### config.mk
export PLATFORM = asap7
export DESIGN_NAME = etai_arbiter
export DESIGN_NICKNAME = d
export VERILOG_FILES = /design/src/rtl/etai_arbiter.sv
export SDC_FILE = /design/constraint.sdc
export NUM_CORES = 1
export LEC_CHECK = 0
export BUFFER_PORTS_ARGS = -buffer_cell BUFx2_ASAP7_75t_R
export CAP_MARGIN = 20
export CORE_ASPECT_RATIO = 1.75
export CORE_MARGIN = 1.2
export CORE_UTILIZATION = 50
export CORNER = BC
export DETAILED_ROUTE_END_ITERATION = 8
export PLACE_DENSITY = 0.82
export SYNTH_ARGS = -nofsm -noshare
export SYNTH_HDL_FRONTEND = slang
export SYNTH_SLANG_ARGS = --single-unit
### constraint.sdc
# times in ps, capacitances in fF
create_clock -name clk -period 219 [get_ports clk]
set_input_delay 32.85 -clock clk [delete_from_list [all_inputs] [get_ports clk]]
set_output_delay 32.85 -clock clk [all_outputs]
set_load 3 [all_outputs]
### src/rtl/etai_arbiter.sv
// Two-requester round-robin front end for a shared ETAI adder.
// Registers operands, captures the approximate sum and returns it.
module etai_arbiter #(
  parameter int N = 16
) (
  input  logic         clk,
  input  logic         rst_n,
  input  logic         req0_valid,
  output logic         req0_ready,
  input  logic [N-1:0] req0_x,
  input  logic [N-1:0] req0_y,
  input  logic         req1_valid,
  output logic         req1_ready,
  input  logic [N-1:0] req1_x,
  input  logic [N-1:0] req1_y,
  output logic [N-1:0] add_x,
  output logic [N-1:0] add_y,
  input  logic [N-1:0] add_s,
  input  logic         add_cout,
  output logic         rsp_valid,
  input  logic         rsp_ready,
  output logic         rsp_id,
  output logic [N-1:0] rsp_sum,
  output logic         rsp_cout,
  output logic         busy,
  output logic [15:0]  cnt0,
  output logic [15:0]  cnt1
);

  typedef enum logic [1:0] {
    IDLE,
    EXEC,
    RESP
  } state_e;

  state_e       state_q, state_d;
  logic         ptr_q, ptr_d;
  logic         id_q, id_d;
  logic [N-1:0] add_x_q, add_x_d;
  logic [N-1:0] add_y_q, add_y_d;
  logic [N-1:0] sum_q, sum_d;
  logic         cout_q, cout_d;
  logic [15:0]  cnt0_q, cnt0_d;
  logic [15:0]  cnt1_q, cnt1_d;
  logic         gnt;
  logic         acc;

  // Single requester wins outright; a tie goes to the pointer.
  always_comb begin
    gnt = ptr_q;
    unique case (1'b1)
      (req0_valid && !req1_valid): gnt = 1'b0;
      (!req0_valid && req1_valid): gnt = 1'b1;
      default:                     gnt = ptr_q;
    endcase
  end

  assign req0_ready = (state_q == IDLE) && req0_valid && !gnt;
  assign req1_ready = (state_q == IDLE) && req1_valid && gnt;
  assign acc        = req0_ready || req1_ready;

  always_comb begin
    state_d = state_q;
    ptr_d   = ptr_q;
    id_d    = id_q;
    add_x_d = add_x_q;
    add_y_d = add_y_q;
    sum_d   = sum_q;
    cout_d  = cout_q;
    cnt0_d  = cnt0_q;
    cnt1_d  = cnt1_q;
    unique case (state_q)
      IDLE: begin
        if (acc) begin
          state_d = EXEC;
          ptr_d   = ~gnt;
          id_d    = gnt;
          add_x_d = gnt ? req1_x : req0_x;
          add_y_d = gnt ? req1_y : req0_y;
        end
      end
      EXEC: begin
        state_d = RESP;
        sum_d   = add_s;
        cout_d  = add_cout;
      end
      RESP: begin
        if (rsp_ready) begin
          state_d = IDLE;
          if (id_q) cnt1_d = cnt1_q + 16'd1;
          else      cnt0_d = cnt0_q + 16'd1;
        end
      end
      default: state_d = IDLE;
    endcase
  end

  always_ff @(posedge clk or negedge rst_n) begin
    if (!rst_n) begin
      state_q <= IDLE;
      ptr_q   <= 1'b0;
      id_q    <= 1'b0;
      add_x_q <= '0;
      add_y_q <= '0;
      sum_q   <= '0;
      cout_q  <= 1'b0;
      cnt0_q  <= '0;
      cnt1_q  <= '0;
    end else begin
      state_q <= state_d;
      ptr_q   <= ptr_d;
      id_q    <= id_d;
      add_x_q <= add_x_d;
      add_y_q <= add_y_d;
      sum_q   <= sum_d;
      cout_q  <= cout_d;
      cnt0_q  <= cnt0_d;
      cnt1_q  <= cnt1_d;
    end
  end

  assign add_x     = add_x_q;
  assign add_y     = add_y_q;
  assign rsp_valid = (state_q == RESP);
  assign rsp_id    = id_q;
  assign rsp_sum   = sum_q;
  assign rsp_cout  = cout_q;
  assign busy      = (state_q != IDLE);
  assign cnt0      = cnt0_q;
  assign cnt1      = cnt1_q;

endmodule

* After elaboration in Yosys (flattened, before gate mapping)
Index checks and enable logic that the tools add are counted.
** Operators by class
- $add $sub $neg :: 2
- Eq/ne operators :: 4
- Multiplexer cells :: 6
- Bitwise gates (word level) :: 2
- Reduce and logical (&&, ||, !) cells :: 16
** Operators by type and width (count)
- $add A16 B1 Y16 const B :: 2
- $mux W16 :: 2
- $logic_and A1 B1 Y1 :: 6
- $pmux W2 S3 :: 1
- $reduce_and A3 Y1 :: 2
- $mux W2 :: 2
- $reduce_and A2 Y1 :: 2
- $logic_not A1 Y1 :: 3
- $eq A2 B1 Y1 const B :: 1
- $eq A2 B2 Y1 const B :: 1
- $logic_not A2 Y1 :: 1
- $ne A2 B1 Y1 const B :: 1
- $ne A2 B2 Y1 const B :: 1
- $not A1 Y1 :: 2
- $pmux W1 S2 :: 1
- $reduce_bool A2 Y1 :: 1
- $logic_or A1 B1 Y1 :: 1
** Storage, ports and cells
- Register bits after elaboration :: 85
- Bits of input ports :: 86
- Word-level logic and storage cells :: 39

* Longest topological paths before layout
Gate-level depths: netlist of the first run.
- Depth in word-level cells :: 8
- Depth in mapped cells :: 6
- Gate-level depth less buffers :: 4

* Least setup slack after synthesis of the first run
OpenSTA, ideal clock, no wires.
- Path type :: flip-flop to flip-flop
- From :: register id_q (netlist: rsp_id)
- To :: register cnt1_q[6] (netlist: cnt1[6])
- Data arrival time :: 176.9 ps
- Required time :: 203.6 ps
- Path slack :: 26.7 ps
- Stages on the path, launching flop included :: 6
- Path buffers :: 1
- Clock period less this slack :: 192.3 ps
- Path through :: DFFASRHQNx1 OR3x1 OR5x1 BUFx6f OR4x1 XNOR2x1
** Between the ends
- Cells in the longest elaborated chain, start to end :: 1
** RTL lines
- start, declared :: line 38 : logic id_q, id_d;
- start signal, assigned :: line 112 : id_q <= id_d;
- $reduce_and A3 Y1 (no line)
- end signal, assigned :: line 118 : cnt1_q <= cnt1_d;
- end, declared :: line 44 : logic [15:0] cnt1_q, cnt1_d;
No other way between the ends.
A chain may end at the register's enable or synchronous reset.

* Worst setup path in the final report of the first run
- From :: register cnt1_q[1] (netlist: cnt1[1])
- To :: register cnt1_q[14] (netlist: cnt1[14])
** Between the ends
- Cells in the longest elaborated chain, start to end :: 1
** RTL lines
- $add A16 B1 Y16 :: line 90 : if (id_q) cnt1_d = cnt1_q + 16'd1;
No other way between the ends.

==> impl_metrics.toml, run 1 <==
[critical_path]
cp.required_ps = 254
crit_path_start_kind = "flop"
endpoint_kind = "flop"
cp.arrival_ps = 247
critical-path-max-stage-delay_ps = 58
reg2reg_depth = 4
crit_fanout = 13
critPathKind = "reg2reg"
path_cells = "OR3x1 > OR5x1 > OR5x1 > XNOR2x2"
cp_common_cell = "OR5x1"
cp_slowest_cell = "OR5x1"

[timing]
finalCritPeriodShare_pct = 96.5
setup_viol = 0
maxSlewViolCount = 0
fin_setup_tns_ps = 0
fin_worst_skew_ps = 3.68
rsz0062_at_grt = "no"
fmax_mhz = 4730
finalHoldViolCount = 0
period_needed_ps = 211
tightest_slew_ps = 75.9
slew_headroom_pct = 76.3

[synthesis]
synthArstFlopShare_pct = 100
seq_area_frac_synth_pct = 54.5
synth_cell_types = 25
syn_avg_cell_area_um2 = 0.155
synthCells = 382
yosys_register_bits = 85
yosysWarnings = 1
synthFlopType = "DFFASRHQNx1"
netlist_area_um2 = 59.1

[placed_design]
gp_congestion = 0.555
port-buffer-count = 171
hpwl_mm = 1.15

[die]
die_h_um = 16.8
pin_count = 172
num_rows = 52
die_width_um = 10.6
initial_core_util_pct = 51.6
die-area_um2 = 178
core_region_area_um2 = 114

[clock_tree]
clock_tree.buffer_depth = 2
clk_pin_slew_ps = 20
clock-sinks = 85
h-tree-depth = 3
numCtsBuffers = 9
root_buffer = "BUFx4"
cts_tree = "built"
clk_latency_ps = 48

[global_route]
grt_max_degree = 36
top_usage_layer = "M3"
track_usage_pct = 10.7
m4_usage_pct = 4.46
grt_pass1_vias = 5080
grt_pass1_wl_mm = 2.44
globalRoutem3Util_pct = 23.5
gr-usage-m2_pct = 19.3
globalRouteOverflowTotal = 0

[detailed_routing]
drc = 0
dr.pass1.iters = 4
drt_iter0_drc = 190
via_count = 5119
via_per_inst = 6.13
antenna_left = 0
routed_wl_mm = 1.54
routedWlPerCell_um = 1.85

[run_status]
status = "finished clean"

[cells_and_area]
multi_input_area_um2 = 21.3
antenna_cells = 0
areaGrowthSynthToFinish_pct = 46.0
nFillCells = 547
fin_util_pct = 75.4
final_nets = 812
drive_gt1_share_pct = 43.5
regArea_um2 = 32.2

[pwr]
vdd_drop_max_uv = 8860
powerDensity_mw_per_mm2 = 36000
power_mw = 3.10
p_leak_nw = 39.2

[min_path]
hp-class = "in2reg"
hold_depth = 3

[job]
maxCapViolCount = 0
## critical path: cells and delay by family, from the launching register on
family | cells | cell delay (ps)
AND/OR/NAND/NOR | 3 | 123
flip-flops | 1 | 51
XOR/XNOR | 1 | 22
## cell usage after synthesis, types with 2 or more instances
cell         number  area (µm²)
INVx1            86        3.76
DFFASRHQNx1      85        32.2
AND3x1           34        2.97
AO221x1          32        4.67
AO21x1           19        1.66
NOR2x1           18        1.57
BUFx2            17        1.24
XNOR2x2          17        2.73
OR4x1            14        1.43
OR3x1            13        1.14
OR5x1            10        1.17
XNOR2x1           9        1.57
AND2x2            6       0.525
OAI21x1           5       0.583
OR2x2             4       0.350
AOI21x1           2       0.233
BUFx6f            2       0.292
INVx2             2       0.117
## routing by layer
metal	vias up	wire, µm	part of all wire [%]
M6	0	0	0
M7	-	0	0
M5	0	99	6.4
M2	2703	435	28
M4	113	180	12
M3	443	827	54
M1	1860	-	-
## cell usage in the layout (no fill, tap or decap)
cell type      n
INVx2          3
DFFASRHQNx1   85
INVx3          2
AO211x2        1
XNOR2x2       17
BUFx8          2
TIEHIx1       85
OR4x1         14
AO21x1        19
OR5x1         10
NOR3x1         1
AO221x1       32
OAI21x1        5
OR2x2          4
NAND2x2        1
OR3x1         13
BUFx4          9
OA21x2         1
AND2x2         6
BUFx2        255
NAND2x1        1
BUFx12         2
INVx1         85
AND3x1        34
BUFx3         10
NOR2x1        18
BUFx6f         5
AOI21x1        2
XNOR2x1        9
## flip-flops by register name, indices dropped and copies added (netlist names)
| name | flops |
|---|---|
| add_x | 16 |
| add_y | 16 |
| cnt0 | 16 |
| cnt1 | 16 |
| rsp_sum | 16 |
| state_q | 2 |
| ptr_q | 1 |
| rsp_cout | 1 |
| rsp_id | 1 |
## through the flow
stage	cell area, µm²	hold slack, ps	setup slack, ps	cells
CTS	85.9	0.00257	4.22	830
global placement	78.1	37.7	16.7	734
detailed placement	78.1	37.6	10.8	734
global route	86.3	5.12	3.72	835
floorplan	62.8	15.9	26.7	466
finish	86.3	7.39	7.76	835
## kinds of logic (layout without fill, tap and decap cells)
family	Yosys count	count (layout)	synth area share (%)
AO/OA/AOI/OAI	60	60	12.7
XOR/XNOR	26	26	7.28
flip-flops	85	85	54.5
other	1	85	0.0740
AND/OR/NAND/NOR	102	102	16.2
buffers and inverters	108	373	9.30
## where the power goes
part / internal, mW / switching, mW
combinational: 0.791 / 0.831
clock: 0.211 / 0.197
sequential: 0.904 / 0.169
## final cells by class
class / instances / area share (%)
clock buffer: 14 / 2.10
clock inverter: 2 / 0.169
inverter: 88 / 4.51
multi-input combinational: 188 / 24.7
sequential: 85 / 37.3
tap: 104 / 3.52
tie: 85 / 4.31
timing repair buffer: 269 / 23.3
## path summary, 6_finish.rpt
kind                       slack [ps]               endpoint                 start
setup reg to reg                    8   cnt1[14]$_DFFE_PN0P_   cnt1[1]$_DFFE_PN0P_
hold reg to reg                    44   cnt1[15]$_DFFE_PN0P_  cnt1[15]$_DFFE_PN0P_
setup / recovery                    8   cnt1[14]$_DFFE_PN0P_   cnt1[1]$_DFFE_PN0P_
min in group asynchronous           9   cnt1[15]$_DFFE_PN0P_                 rst_n
hold / removal                      7   rsp_cout$_DFFE_PN0P_              add_cout
max in group asynchronous         179  add_y[12]$_DFFE_PN0P_                 rst_n
## what timing repair did
item / 4_1_cts / 5_1_grt
hold buffers: 79 / 4
setup endpoints to repair: 2 / 1
hold endpoints to repair: 57 / 4
resized for setup: 1 / 0
setup buffers: 1 / 1
No activity file was read; power rests on OpenSTA's default activity.
==> inputs of run 2 (changes only) <==
Settings changed: CORE_UTILIZATION 50 to 51.
==> run 2 against run 1 <==
Fmax up 1.8%. Flip-flop and latch count is the same. Worst setup slack improved by 3.8 ps. Count of clock-buffer cells in the layout did not move. Global-route usage decreased by 0.17 points. Non-clock buffer count is 2 lower.
==> impl_metrics.toml, run 2 (same netlist as run 1, synthesis figures left out) <==
[placed_design]
gp_congestion = 0.538
hpwl_mm = 1.12
dp_cells = 735
pre_cts_ws_ps = 15.7
place_area_um2 = 78.1
port-buffer-count = 171

[die]
die-area_um2 = 175
core_region_area_um2 = 113
pin_count = 172
num_rows = 52
initial_core_util_pct = 52.3
die_width_um = 10.5
die_h_um = 16.6

[cells_and_area]
layout_common_cells = "253 x BUFx2, 86 x INVx1, 85 x DFFASRHQNx1, 85 x TIEHIx1, 34 x AND3x1"
multi_input_area_um2 = 21.3
drive_gt1_share_pct = 43.1
final_common_cell = "BUFx2"
fin_cells = 832
nFillCells = 554
final_area_um2 = 85.7
final_nets = 810
regArea_um2 = 32.2
antenna_cells = 0
areaGrowthSynthToFinish_pct = 45.0

[clock_tree]
cts_tree = "built"
clock-sinks = 85
clock_tree.buffer_depth = 2
root_buffer = "BUFx4"
clk_latency_ps = 47
clk_pin_slew_ps = 19
h-tree-depth = 3
numCtsBuffers = 9

[detailed_routing]
routed_wl_mm = 1.51
routedWlPerCell_um = 1.81
via_per_inst = 6.02
via_count = 5005
dr.pass1.iters = 6
drc = 0
antenna_left = 0
drt_iter0_drc = 132

[timing]
finalHoldViolCount = 0
tightest_slew_ps = 91.5
finalCritPeriodShare_pct = 94.7
fin_setup_tns_ps = 0
slew_headroom_pct = 71.4
fin_worst_skew_ps = 3.20
maxSlewViolCount = 0
setup_viol = 0
setup_slack_ps = 11.5
rsz0062_at_grt = "no"
period_needed_ps = 207
fmax_mhz = 4820

[run_status]
status = "finished clean"

[critical_path]
cp_slowest_cell = "DFFASRHQNx1"
cp.arrival_ps = 175
worstPathBufferInverterCount = 2
crit_path_start_kind = "flop"
cp.required_ps = 186
endpoint_kind = "primary output"
critPathKind = "reg2out"
crit_fanout = 5
critical-path-max-stage-delay_ps = 53
path_cells = "NAND2x2 > AO211x2 > INVx1 > BUFx2"
critPathTopFamily = "flip-flops"

[global_route]
grt_pass1_wl_mm = 2.38
grt_max_degree = 36
globalRouteOverflowTotal = 0
grt_pass1_vias = 5050
track_usage_pct = 10.5

[pwr]
p_leak_nw = 38.6
vdd_drop_max_uv = 8530
powerDensity_mw_per_mm2 = 35200

[job]
maxCapViolCount = 0

[min_path]
hp-class = "in2reg"
==> run 2: repair_timing <==
item | CTS | global route
endpoints found under the setup margin | 2 | 1
setup buffers | 1 | 2
gates cloned | 0 | 0
hold buffers | 74 | 5
endpoints found under the hold margin | 66 | 5
gates resized for setup | 0 | 0
==> run 2: power by group <==
group | internal (mW) | switching [mW] | total (mW)
Combinational | 0.776 | 0.825 | 1.60
Clock | 0.159 | 0.186 | 0.344
Sequential | 0.904 | 0.168 | 1.07
Total | 1.84 | 1.18 | 3.02
==> run 2: area by class of cell <==
class | count | share of cell area [%]
Clock inverter | 1 | 0.0851
Sequential cell | 85 | 37.6
Tap cell | 104 | 3.54
Tie cell | 85 | 4.34
Clock buffer | 14 | 1.74
Timing Repair Buffer | 267 | 23.3
Multi-Input combinational cell | 188 | 24.9
Inverter | 88 | 4.53
==> run 2: worst paths after layout <==
path	start	endpoint	slack [ps]	cells past startpoint
max in group asynchronous	rst_n	rsp_sum[15]$_DFFE_PN0P_	151	3
worst max register to register	cnt1[1]$_DFFE_PN0P_	cnt1[10]$_DFFE_PN0P_	12	4
min in group asynchronous	rst_n	cnt1[11]$_DFFE_PN0P_	6	2
worst min-delay path	req1_y[11]	add_y[11]$_DFFE_PN0P_	2	2
worst max-delay path	state_q[0]$_DFFE_PN0P_	req0_ready	12	4
worst min register to register	cnt1[15]$_DFFE_PN0P_	cnt1[15]$_DFFE_PN0P_	43	2
==> run 2: worst register-to-register path, stage delays in order (launching register included) <==
cell,delay [ps]
DFFASRHQNx1,50
OR3x1,24
OR5x1,57
OR5x1,42
XNOR2x2,22
==> run 2: routing by layer <==
metal	vias up	wire length, µm	global-route usage [%]
M6	2	0	0
M5	2	103	4.88
M3	467	807	23.5
M2	2555	396	18.0
M7	-	0	0
M4	123	199	4.68
M1	1856	-	-
==> run 2: per-stage QoR <==
step                      power, mW  hold WS (ps)  utilization (%)
final                          3.02          2.17             75.9
after global routing           3.12         0.105             75.9
after CTS                      3.00         0.137             75.4
after detailed placement       2.53          43.2             69.1
after global placement         2.51          41.9             69.1
after floorplan                2.10          15.9                -
==> inputs of run 3 (changes only) <==
Settings changed: MAX_ROUTING_LAYER set to M5.
==> run 3 against run 2 <==
Register-to-register slack improved by 2 ps. Hold slack better by 0.82 ps. Clock power about the same. Final cell count up 0.24%. Power is 0.17% lower. Combinational power about the same. Fmax fell by 0.43%. Clock skew is essentially flat. Wire length up 2.7%. Die area is the same. Critical path depth did not move. Critical path type unchanged. Largest cell class unchanged. Largest power group unchanged.
==> impl_metrics.toml, run 3 (same netlist as run 1, synthesis figures left out) <==
[critical_path]
path_cells = "NAND2x2 > AO211x2 > INVx1 > BUFx2"
cp.required_ps = 186
cp_slowest_cell = "DFFASRHQNx1"
timing.rr.start = "cnt1[1]$_DFFE_PN0P_"
critPathKind = "reg2out"
critical-path-max-stage-delay_ps = 53
crit_fanout = 5
cp.arrival_ps = 176
critPathTopFamily = "flip-flops"
endpoint_kind = "primary output"
worstPathBufferInverterCount = 2
crit_path_start_kind = "flop"
cp-startpoint = "state_q[0]$_DFFE_PN0P_"

[detailed_routing]
antenna_left = 0
routedWlPerCell_um = 1.85
drt_iter0_drc = 179
via_count = 5059
drc = 0
routed_wl_mm = 1.55
dr.pass1.iters = 4
via_per_inst = 6.07

[global_route]
grt_pass1_wl_mm = 2.40
globalRouteOverflowTotal = 0
grt_pass1_vias = 5027
track_usage_pct = 14.0
grt_max_degree = 36

[timing]
period_needed_ps = 208
maxSlewViolCount = 0
fmax_mhz = 4800
finalHoldViolCount = 0
fin_hold_ws_ps = 2.99
fin_worst_skew_ps = 3.16
slew_headroom_pct = 70.5
setup_viol = 0
fin_setup_tns_ps = 0
rsz0062_at_grt = "no"
finalCritPeriodShare_pct = 95.1
tightest_slew_ps = 94.5

[die]
initial_core_util_pct = 52.3
die_h_um = 16.6
die_width_um = 10.5
pin_count = 172
num_rows = 52
core_region_area_um2 = 113
die-area_um2 = 175

[cells_and_area]
antenna_cells = 0
final_area_um2 = 85.8
multi_input_area_um2 = 21.3
final_nets = 812
fin_util_pct = 76.0
nFillCells = 545
layout_common_cells = "255 x BUFx2, 86 x INVx1, 85 x DFFASRHQNx1, 85 x TIEHIx1, 34 x AND3x1"
final_common_cell = "BUFx2"
drive_gt1_share_pct = 43.3
regArea_um2 = 32.2
areaGrowthSynthToFinish_pct = 45.2

[min_path]
min_from = "req1_y[8]"
hp-class = "in2reg"

[placed_design]
port-buffer-count = 171
hpwl_mm = 1.12
gp_congestion = 0.589
place_area_um2 = 78.1

[clock_tree]
clk_pin_slew_ps = 18
cts_tree = "built"
h-tree-depth = 3
clk_latency_ps = 47
numCtsBuffers = 9
clock_tree.buffer_depth = 2
root_buffer = "BUFx4"
clock-sinks = 85

[pwr]
power_mw = 3.01
p_leak_nw = 38.7
powerDensity_mw_per_mm2 = 35100
vdd_drop_max_uv = 8150

[run_status]
status = "finished clean"

[job]
maxCapViolCount = 0
==> run 3: cell type report <==
cell class	instances	share of cell area, %
clock buffer	14	1.73
clock inverter	1	0.0849
timing repair buffer	269	23.4
tie	85	4.33
multi-input combinational	188	24.9
inverter	88	4.52
sequential	85	37.5
tap	104	3.53
==> run 3: report_power, final <==
| part | internal, mW | switching [mW] | leakage, nW |
|---|---|---|---|
| Sequential | 0.904 | 0.168 | 9.88 |
| Clock | 0.159 | 0.186 | 1.17 |
| Combinational | 0.770 | 0.826 | 27.7 |
| Total | 1.83 | 1.18 | 38.7 |
==> run 3: per-layer routing <==
metal	wire [µm]	global-route usage, %	up-vias	share of wire, %
M1	-	-	1859	-
M2	442	19.2	2656	29
M3	826	23.4	430	53
M4	161	4.56	114	10
M5	116	4.99	0	7.5
M6	0	-	0	0
M7	0	-	-	0
==> run 3: repair_timing <==
action,CTS,global route
setup buffers,1,2
endpoints found under the setup margin,2,1
pin swaps,0,0
endpoints found under the hold margin,66,9
gates resized for setup,0,0
hold buffers,72,9
==> run 3: stage by stage <==
step	setup WS, ps	instances
floorplan	26.7	466
global placement	20.2	735
detailed placement	18.2	735
CTS	0.843	823
global route	4.16	834
finish	10.6	834
==> run 3: path summary, 6_finish.rpt <==
check | end | slack, ps | depth (start not counted)
worst min-delay path | add_y[8]$_DFFE_PN0P_ | 3 | 2
worst min register to register | cnt1[15]$_DFFE_PN0P_ | 42 | 2
max in group asynchronous | rsp_sum[4]$_DFFE_PN0P_ | 150 | 3
worst max register to register | cnt1[10]$_DFFE_PN0P_ | 14 | 4
worst max-delay path | req0_ready | 11 | 4
min in group asynchronous | cnt1[11]$_DFFE_PN0P_ | 4 | 2
